<file path="src/rtl/pulse_timing_cells.sv">
// Pulse-timing primitives for the core-memory controller: two retriggerable
// pulse stretchers (bd, bd2) and a fixed-latency delay line (dly100ns).
module pulse_timing_cells #(
  parameter int DLY_CYCLES = 5,
  parameter int BD_CYCLES  = 4,
  parameter int BD2_CYCLES = 12
) (
  input  logic clk,
  input  logic reset,
  input  logic bd_in,
  output logic bd_p,
  input  logic bd2_in,
  output logic bd2_p,
  input  logic dly_in,
  output logic dly_p
);

  localparam int BdW  = $clog2(BD_CYCLES + 1);
  localparam int Bd2W = $clog2(BD2_CYCLES + 1);

  localparam logic [BdW-1:0]  BdLoad  = BdW'(BD_CYCLES);
  localparam logic [Bd2W-1:0] Bd2Load = Bd2W'(BD2_CYCLES);

  logic [BdW-1:0]        bd_cnt_q, bd_cnt_d;
  logic [Bd2W-1:0]       bd2_cnt_q, bd2_cnt_d;
  logic                  bd_p_q, bd_p_d;
  logic                  bd2_p_q, bd2_p_d;
  logic [DLY_CYCLES-1:0] dly_q, dly_d;

  // NOTE: every signal written here gets a value on every path, so no latch is inferred.
  always_comb begin
    bd_cnt_d = bd_cnt_q;
    if (bd_in)                bd_cnt_d = BdLoad;
    else if (bd_cnt_q != '0)  bd_cnt_d = bd_cnt_q - BdW'(1);
    // Output register tracks the next count, so a retrigger never glitches low.
    bd_p_d = (bd_cnt_d != '0);

    bd2_cnt_d = bd2_cnt_q;
    if (bd2_in)               bd2_cnt_d = Bd2Load;
    else if (bd2_cnt_q != '0) bd2_cnt_d = bd2_cnt_q - Bd2W'(1);
    bd2_p_d = (bd2_cnt_d != '0);

    dly_d    = dly_q;
    dly_d[0] = dly_in;
    for (int i = 1; i < DLY_CYCLES; i++) dly_d[i] = dly_q[i-1];
  end

  // NOTE: non-blocking assignments so all flops update from pre-edge values;
  // the shift stages are reset too, otherwise pulses in flight would survive reset.
  always_ff @(posedge clk or negedge reset) begin
    if (!reset) begin
      bd_cnt_q  <= '0;
      bd2_cnt_q <= '0;
      bd_p_q    <= 1'b0;
      bd2_p_q   <= 1'b0;
      dly_q     <= '0;
    end else begin
      bd_cnt_q  <= bd_cnt_d;
      bd2_cnt_q <= bd2_cnt_d;
      bd_p_q    <= bd_p_d;
      bd2_p_q   <= bd2_p_d;
      dly_q     <= dly_d;
    end
  end

  assign bd_p  = bd_p_q;
  assign bd2_p = bd2_p_q;
  assign dly_p = dly_q[DLY_CYCLES-1];

endmodule

</file>
<file path="config.mk">
export PLATFORM = ihp-sg13g2
export DESIGN_NAME = pulse_timing_cells
export DESIGN_NICKNAME = d
export VERILOG_FILES = /design/src/rtl/pulse_timing_cells.sv
export SDC_FILE = /design/constraint.sdc
export NUM_CORES = 1
export LEC_CHECK = 0
export BUFFER_PORTS_ARGS = -buffer_cell sg13g2_buf_2
export CELL_PAD_IN_SITES_DETAIL_PLACEMENT = 1
export CELL_PAD_IN_SITES_GLOBAL_PLACEMENT = 2
export CORE_AREA = 18 18 81 84
export DETAILED_ROUTE_END_ITERATION = 6
export DIE_AREA = 0 0 99 102
export PLACE_DENSITY = 0.56
export SYNTH_ARGS = -nofsm -noshare
export SYNTH_HDL_FRONTEND = slang
export SYNTH_SLANG_ARGS = --single-unit
</file>
<file path="constraint.sdc">
create_clock -name clk -period 2.2 [get_ports clk]
set_clock_uncertainty 0.15 [all_clocks]
set_input_delay 0.11 -clock clk [delete_from_list [all_inputs] [get_ports clk]]
set_output_delay 0.11 -clock clk [all_outputs]
set_load 0.05 [all_outputs]
</file>
==> summary.md, run 1 <==
| Metric | Value |
|---|---|
| ANT cells | 0 |
| IO Port Bufs | 7 |
| Critical path peak fanout | 5 |
| Final setup violation count | 0 |
| Post-synthesis xor/xnor area fraction | 0 |
| Leakage | 0.187 uW |
| Final setup TNS | 0 ps |
| Achievable frequency | 1290 MHz |
| Finished Cell Area | 1030 um2 |
| Placed cell areas | 951 um2 |
| Iteration-0 DRC count of the detailed router | 6 |
| Total Power | 470 uW |
| Initial antenna violation count | 0 |
| Clock-pin slew on the worst setup and hold paths | 70 ps |
| Area of the mapped netlist | 880 um2 |
| Fillers | 285 |
| VDD IR max | 0.00208 V |
| Pin count of the biggest net entering global routing | 9 |
| Die height | 102 um |
| Max Buffers Root-to-Sink | 2 |
| Switching part of the total power | 0.154 |
| R2r setup slk | 1450 ps |
| Min cycle time layout | 773 ps |
| DR vias/cell | 5.98 |
| RSZ-0062 raised after global routing | false |
| Max-Cap Viols | 0 |
| Internal power | 398 uW |
| Global-route wire length before repair | 1690 um |
| Tapcells | 0 |
| CP Class | primary input to flip-flop |
| Worst setup SP type | primary input |
| Synth Warn # | 1 |
| Num CTS Buffers | 3 |
| Final worst slack | 1430 ps |
| Top-area cell type share of the netlist area | 0.779 |
| CP endpoint kind | flip-flop |
| Row Count | 17 |
| Post-Layout Cell Count | 49 |
| Tightest Pin Transition | 211 ps |
| DR vias | 293 |
| Slew Limit Fails | 0 |
| Critical Path RT | 2090 ps |
| H-tree levels | 1 |
| Largest family of logic cells by synthesized area | simple AND/OR/NAND/NOR gates |
| Compound-Gate Fraction of Synth Area | 0.0660 |
| Die W | 99 um |
| Worst EP arrival | 670 ps |
| Synth Area per Inst | 25.1 um2 |
| Routed len/inst | 22.0 um |
| Pre-CTS setup slack | 1410 ps |
| Clk pwr share | 0.155 |
| CTS tree | built |
| Tot GR Track Use | 0.0154 |
| Psw | 72.3 uW |
| Tcrit/Tclk final | 0.351 |
| Sequential share of the synthesized area | 0.779 |
| Vias in the first global route | 308 |
| Core area | 4010 um2 |
| Grt ovf | 0 |
| # clock sinks | 14 |
| Clock Latency Late Sink | 170 ps |
| Pins over their fanout limit | 0 |
| Worst rel slew slack | 0.916 |
| Hold WC Path Type | primary input to asynchronous set/reset pin |
| Fin. Hold Viols | 0 |
| Flop pwr share | 0.777 |
| Root Driver | buf_2 |
| Post-synth top area cell | dfrbpq_1 |
| Share of cells above drive strength 1 | 0.204 |
| Mux share of post-synthesis cell area | 0 |
| Total Die Area | 10100 um2 |
| Leading cell type in the layout, fill and taps excluded | dfrbpq_1 |
| Synthesized instance count | 35 |
| Final nets | 56 |
| Inst Count DP | 43 |
| WL final | 1080 um |
| Pre-antenna DRT Iters | 3 |
| Combinational power share | 0.068 |
| Initial Util | 0.219 |
| Synth area leaders | dfrbpq_1 (78%), nand2b_1 (3.1%), nor3_1 (3.1%) |
| Antenna Violating Nets Remaining | 0 |
| Simple-Gate Fraction of Synth Area | 0.155 |
| Yosys reg bits | 14 |
| Post-DP HPWL | 798 um |
| Syn nets | 40 |
| Status | finished, final reports clean |
| Most frequent cells in the layout | dfrbpq_1 (14), buf_2 (10) |
| Synth-to-layout area growth | 16.7% |
| DR DRC count | 0 |
| GPL Wtd Cong | 0.439 |
| Library cells used by synthesis | 10 |
| PD cells | 458 nW/um2 |
| I/O Pins | 8 |
worst paths after layout:
check	startpoint	cells past startpoint	to
worst min-delay path	reset	1	bd_cnt_q[1]
max in group asynchronous	reset	2	dly_q[2]
min in group clk	dly_q[2]	0	dly_q[3]
worst min register to register	dly_q[2]	0	dly_q[3]
worst max-delay path	bd2_in	3	bd2_cnt_q[0]
worst max register to register	bd2_cnt_q[2]	2	bd2_cnt_q[3]
synth_stat cells:
cell type and number:
dfrbpq_1 14, nand2_1 3, nand3b_1 2, o21ai_1 3, or3_1 1, nor2_1 3
nand2b_1 3, nor3_1 3, a21o_1 1, a21oi_1 2
area by class of cell:
type / count / area [um2] / area share
Sequential cell: 14 / 686 / 0.668
Multi-Input combinational cell: 21 / 194 / 0.189
Timing Repair Buffer: 11 / 120 / 0.117
Clock buffer: 3 / 27.2 / 0.0265
through the flow:
step | util | hold WS [ps]
after floorplan | - | -7.77
after global placement | 0.237 | 34.3
after detailed placement | 0.237 | 36.0
after CTS | 0.256 | 16.0
after global routing | 0.256 | 3.64
final | 0.256 | 17.8
power groups by stage:
stage                     Combinational [uW]  Sequential, uW  Clock, uW
after floorplan                         13.7             373          0
after global placement                  28.7             372          0
after detailed placement                29.1             371          0
after CTS                               32.4             365       75.6
after global routing                    35.2             366       84.0
final                                   32.0             365       72.8
registers in the layout (all words and copies together), names as in the netlist:
signal and cells:
bd2_cnt_q 4, bd2_p 1, bd_cnt_q 3, bd_p 1, dly_q 5
critical path, stage by stage:
cell,delay [ps]
dlygate4sd3_1,360
buf_2,100
nor3_1,100
per-layer routing:
layer,wire (um),vias up,part of all wire,global-route usage
Metal1,-,159,-,-
Metal2,591,134,0.55,0.0367
Metal3,484,0,0.45,0.0260
Metal4,0,0,0,0
Metal5,0,-,0,0
kinds of logic (layout without fill, tap and decap cells):
logic type / count (synthesis) / after routing
AOI/OAI and AO/OA: 6 / 6
buffers and inverters: 0 / 14
DFF: 14 / 14
and+or+nand+nor: 15 / 15
timing repair:
action / in CTS / in global routing
setup buffers: 0 / 0
endpoints found under the hold margin: 9 / 0
gates resized for setup: 0 / 0
hold buffers: 3 / 0
Power figures use the tool's default switching activity.
==> inputs of run 2 (changes only) <==
Clock period 2.2 ns to 0.8 ns, I/O delays scaled along.
==> run 2 against run 1 <==
  * Non-clock buffer count grew 1
  * Die area is the same
  * Routed wire length grew 2.1%
  * Worst setup slack lost 1400 ps
  * Combinational power grew to 3.0 times the previous value
  * Utilization grew 0.90 points
  * Flip-flop and latch count is the same
  * Critical path type is now primary input to asynchronous set/reset pin
  * Highest routed layer unchanged
==> summary.md, run 2 (synthesis gave the netlist of run 1 again) <==
| Metric | Value |
|---|---|
| R2R depth | 2 |
| Initial antenna violation count | 0 |
| IO Port Bufs | 7 |
| Internal power | 1100 uW |
| Die W | 99 um |
| DR DRC count | 0 |
| Root Driver | buf_2 |
| Hold WC Path Type | flip-flop to flip-flop |
| Fin. Hold Viols | 0 |
| Combinational power share | 0.075 |
| Top reg by flops | dly_q |
| Grt ovf | 0 |
| Row Count | 17 |
| Psw | 204 uW |
| DR vias | 291 |
| Max Buffers Root-to-Sink | 2 |
| CTS tree | built |
| Iteration-0 DRC count of the detailed router | 13 |
| Achievable frequency | 1330 MHz |
| Max reg flops | 5 |
| Biggest regs | dly_q (5), bd2_cnt_q (4), bd_cnt_q (3) |
| DR vias/cell | 5.82 |
| # clock sinks | 14 |
| Routed len/inst | 22.0 um |
| VDD IR max | 0.00249 V |
| CP endpoint kind | asynchronous set/reset pin |
| Count of buffer and inverter cells on the critical path | 3 |
| Pre-antenna DRT Iters | 2 |
| Cell breakdown of the critical path | dlygate4sd3_1 > buf_2 > buf_8 |
| GPL Wtd Cong | 0.440 |
| PD cells | 1230 nW/um2 |
| H-tree levels | 1 |
| Antenna Violating Nets Remaining | 0 |
| Critical path peak fanout | 8 |
| Clk pwr share | 0.157 |
| Synth-to-layout area growth | 20.8% |
| Core area | 4010 um2 |
| Flop pwr share | 0.768 |
| Pin count of the biggest net entering global routing | 9 |
| Total Die Area | 10100 um2 |
| Num CTS Buffers | 3 |
| Tightest Pin Transition | 157 ps |
| Global-route wire length before repair | 1920 um |
| Initial Util | 0.219 |
| Final setup violation count | 0 |
| Vias in the first global route | 339 |
| Final nets | 57 |
| Min cycle time layout | 751 ps |
| CP Class | primary input to asynchronous set/reset pin |
| Tapcells | 0 |
| Clock Latency Late Sink | 170 ps |
| Share of cells above drive strength 1 | 0.240 |
| Crit-path leading delay family | buffers and inverters |
| Worst path depth | 3 |
| WL final | 1100 um |
| Tcrit/Tclk final | 0.938 |
| Worst setup SP type | primary input |
| Leading cell type in the layout, fill and taps excluded | dfrbpq_1 |
| RSZ-0062 raised after global routing | false |
| Slew Limit Fails | 0 |
| Leakage | 0.186 uW |
| Clock-pin slew on the worst setup and hold paths | 70 ps |
| Switching part of the total power | 0.156 |
| Largest stage delay on the critical path | 340 ps |
| Slowest cell on the critical path | dlygate4sd3_1 |
| Critical Path RT | 700 ps |
| Final setup TNS | 0 ps |
| Worst EP arrival | 650 ps |
| I/O Pins | 8 |
| Worst rel slew slack | 0.937 |
| Post-Layout Cell Count | 50 |
| Post-DP HPWL | 834 um |
| R2r setup slk | 50 ps |
| Inst Count DP | 43 |
| Worst hold path depth | 0 |
| Most frequent cells in the layout | dfrbpq_1 (14), buf_2 (10), dlygate4sd3_1 (4) |
| Status | finished, final reports clean |
| Die height | 102 um |
| Max-Cap Viols | 0 |
| Pins over their fanout limit | 0 |
| ANT cells | 0 |
| Tot GR Track Use | 0.0179 |
-- run 2: changes by cell type in the layout (fill, tap and decap cells not counted) --
cell           before  now
buf_1               1    0
nor2_1              3    2
nor2_2              0    1
buf_8               0    1
dlygate4sd3_1       3    4
-- run 2: power groups by stage --
stage / Clock (uW) / Combinational, uW / Sequential (uW)
2_1_floorplan: 0 / 37.7 / 1030
3_3_place_gp: 0 / 85.8 / 1020
3_5_place_dp: 0 / 86.8 / 1020
4_1_cts: 216 / 98.4 / 1000
5_1_grt: 238 / 109 / 1010
6_report: 205 / 97.2 / 1000
-- run 2: worst register-to-register path: stages (launching register included) --
cell and delay, ps:
dfrbpq_1 230, or3_1 160, a21o_1 110
-- run 2: cell type report --
type,count,area (um2)
Clock buffer,3,27.2
Multi-Input combinational cell,21,198
Timing Repair Buffer,12,152
Fill cell,282,2950
Sequential cell,14,686
-- run 2: per-stage QoR --
step | hold WS [ps] | area (um2) | total power [uW] | utilization | setup slack, ps
3_3_place_gp | -17.0 | 967 | 1100 | 0.241 | 81.1
4_1_cts | 57.2 | 1060 | 1320 | 0.264 | 47.2
6_report | 51.9 | 1060 | 1300 | 0.265 | 49.5
5_1_grt | 62.0 | 1060 | 1350 | 0.265 | 16.2
2_1_floorplan | -77.8 | 880 | 1060 | - | 95.5
3_5_place_dp | -18.6 | 967 | 1110 | 0.241 | 74.5
-- run 2: per-layer routing --
layer	global-route usage	wire, um	vias to the layer above	part of all wire
Metal1	-	-	162	-
Metal2	0.0456	619	129	0.56
Metal3	0.0279	480	0	0.44
Metal4	0	0	0	0
Metal5	0	0	-	0
-- run 2: worst paths after layout --
check,from,to
min reg2reg,dly_q[1],dly_q[2]
min,dly_q[1],dly_q[2]
min in group asynchronous,reset,bd_cnt_q[0]
max in group clk,bd2_cnt_q[0],bd2_cnt_q[3]
max,reset,bd2_cnt_q[2]
max reg2reg,bd2_cnt_q[0],bd2_cnt_q[3]
-- run 2: repair_timing --
| item | CTS | global route |
|---|---|---|
| gates resized for setup | 0 | 1 |
| setup buffers | 0 | 0 |
| hold endpoints to repair | 17 | 0 |
| setup endpoints to repair | 0 | 2 |
| hold buffers | 4 | 0 |
==> inputs of run 3 (changes only) <==
Settings changed: CELL_PAD_IN_SITES_GLOBAL_PLACEMENT 2 to 1, PLACE_DENSITY 0.56 to 0.5.
==> run 3 against run 2 <==
  * Die area unchanged
  * Flip-flop and latch count unchanged
  * Clock power is 2% lower
  * Cell area is 0.85% lower
  * Register-to-register slack barely moved
  * Worst setup slack lost 21 ps
  * Combinational power decreased by 4.2%
  * Via count increased by 1.7%
  * First-iteration DRC count up 15%
  * Total power shrank 0.40%
==> summary.md, run 3 (synthesis gave the netlist of run 1 again) <==
| Metric | Value |
|---|---|
| Status | finished, final reports clean |
| # clock sinks | 14 |
| Final setup TNS | 0 ps |
| Synth-to-layout area growth | 19.8% |
| Total Die Area | 10100 um2 |
| Achievable frequency | 1300 MHz |
| Vias in the first global route | 334 |
| GPL Wtd Cong | 0.440 |
| Metal4 wire len | 0 um |
| ANT cells | 0 |
| Slew Limit Fails | 0 |
| Register area | 688 um2 |
| Pin count of the biggest net entering global routing | 8 |
| Core area | 4010 um2 |
| PD cells | 1230 nW/um2 |
| WHS | 54.6 ps |
| Iteration-0 DRC count of the detailed router | 15 |
| Tightest Pin Transition | 144 ps |
| Metal3 routed WL | 491 um |
| Tot GR Track Use | 0.0186 |
| DR vias/cell | 5.80 |
| CTS tree | built |
| Leading cell type in the layout, fill and taps excluded | dfrbpq_1 |
| IO Port Bufs | 7 |
| DR DRC count | 0 |
| Wl on Metal2 | 676 um |
| Fillers | 289 |
| Leakage | 0.185 uW |
| Die W | 99 um |
| Final worst slack | 28.2 ps |
| Max Buffers Root-to-Sink | 2 |
| Clock Latency Late Sink | 170 ps |
| CP Class | primary input to asynchronous set/reset pin |
| Final setup violation count | 0 |
| Worst setup SP type | primary input |
| I/O Pins | 8 |
| Finished Cell Area | 1050 um2 |
| Initial antenna violation count | 0 |
| Most frequent cells in the layout | dfrbpq_1 (13), buf_2 (11), dlygate4sd3_1 (4) |
| Post-DP HPWL | 856 um |
| Fin. Hold Viols | 0 |
| Clock-pin slew on the worst setup and hold paths | 70 ps |
| Post-Layout Cell Count | 51 |
| Initial Util | 0.219 |
| Critical Path RT | 680 ps |
| CP endpoint kind | asynchronous set/reset pin |
| VDD IR max | 0.00216 V |
| H-tree levels | 1 |
| Min cycle time layout | 772 ps |
| DR vias | 296 |
| WL final | 1170 um |
| Num CTS Buffers | 3 |
| Antenna Violating Nets Remaining | 0 |
| Pins over their fanout limit | 0 |
| Top reg by flops | dly_q |
| Share of cells above drive strength 1 | 0.235 |
| Biggest regs | dly_q (5), bd2_cnt_q (4), bd_cnt_q (3) |
| Pre-antenna DRT Iters | 2 |
| Worst rel slew slack | 0.943 |
| Inst Count DP | 44 |
| Row Count | 17 |
| Grt ovf | 0 |
| Tcrit/Tclk final | 0.965 |
| Footprint of the multi-input gates | 194 um2 |
| Placed cell areas | 960 um2 |
| Critical path peak fanout | 7 |
| Tapcells | 0 |
| Global-route wire length before repair | 1990 um |
| Worst EP arrival | 660 ps |
| Pre-CTS setup slack | 69.0 ps |
| Routed len/inst | 22.9 um |
| Hold WC Path Type | flip-flop to flip-flop |
| Root Driver | buf_2 |
| Max-Cap Viols | 0 |
| Final nets | 58 |
| RSZ-0062 raised after global routing | false |
| Die height | 102 um |
| Max reg flops | 5 |
run 3: cell count changes in the layout (fill, tap and decap cells not counted):
cell      delta
buf_1        +1
dfrbpq_1     -1
nor2_2       -1
nor2_1       +1
dfrbpq_2     +1
buf_2        +1
buf_8        -1
run 3: area by class of cell:
cell class / count / area share
sequential: 14 / 0.652
multi-input combinational: 21 / 0.184
timing repair buffer: 13 / 0.138
clock buffer: 3 / 0.0258
run 3: worst max-delay path: stages:
cell and delay [ps]:
dlygate4sd3_1 340, buf_2 120, buf_2 150
run 3: power by group:
part | total (uW) | switching [uW] | internal, uW
sequential | 1000 | 27.9 | 977
clock | 201 | 125 | 75.4
combinational | 93.1 | 46.7 | 46.4
run 3: routing by layer:
| layer | global-route usage | share of wire |
|---|---|---|
| Metal4 | 0 | 0 |
| Metal3 | 0.0305 | 0.42 |
| Metal2 | 0.0451 | 0.58 |
| Metal5 | 0 | 0 |
run 3: path summary, 6_finish.rpt:
check / from / end / slack, ps / cells past startpoint
min in group asynchronous: reset / bd_cnt_q[0] / 300 / 2
setup reg to reg: bd2_cnt_q[2] / bd2_cnt_q[3] / 50 / 2
hold reg to reg: dly_q[3] / dly_q[4] / 50 / 0
hold / removal: dly_q[3] / dly_q[4] / 50 / 0
max in group clk: bd2_cnt_q[2] / bd2_cnt_q[3] / 50 / 2
setup / recovery: reset / bd2_cnt_q[2] / 30 / 3
run 3: metrics by stage:
stage / util / total power [uW]
2_1_floorplan: - / 1060
3_3_place_gp: 0.239 / 1100
3_5_place_dp: 0.239 / 1100
4_1_cts: 0.262 / 1320
5_1_grt: 0.263 / 1360
6_report: 0.263 / 1300
run 3: timing repair:
action	4_1_cts	5_1_grt
endpoints found under the hold margin	15	0
hold buffers	4	0
gates resized for setup	0	1
setup endpoints to repair	0	1
setup buffers	0	0
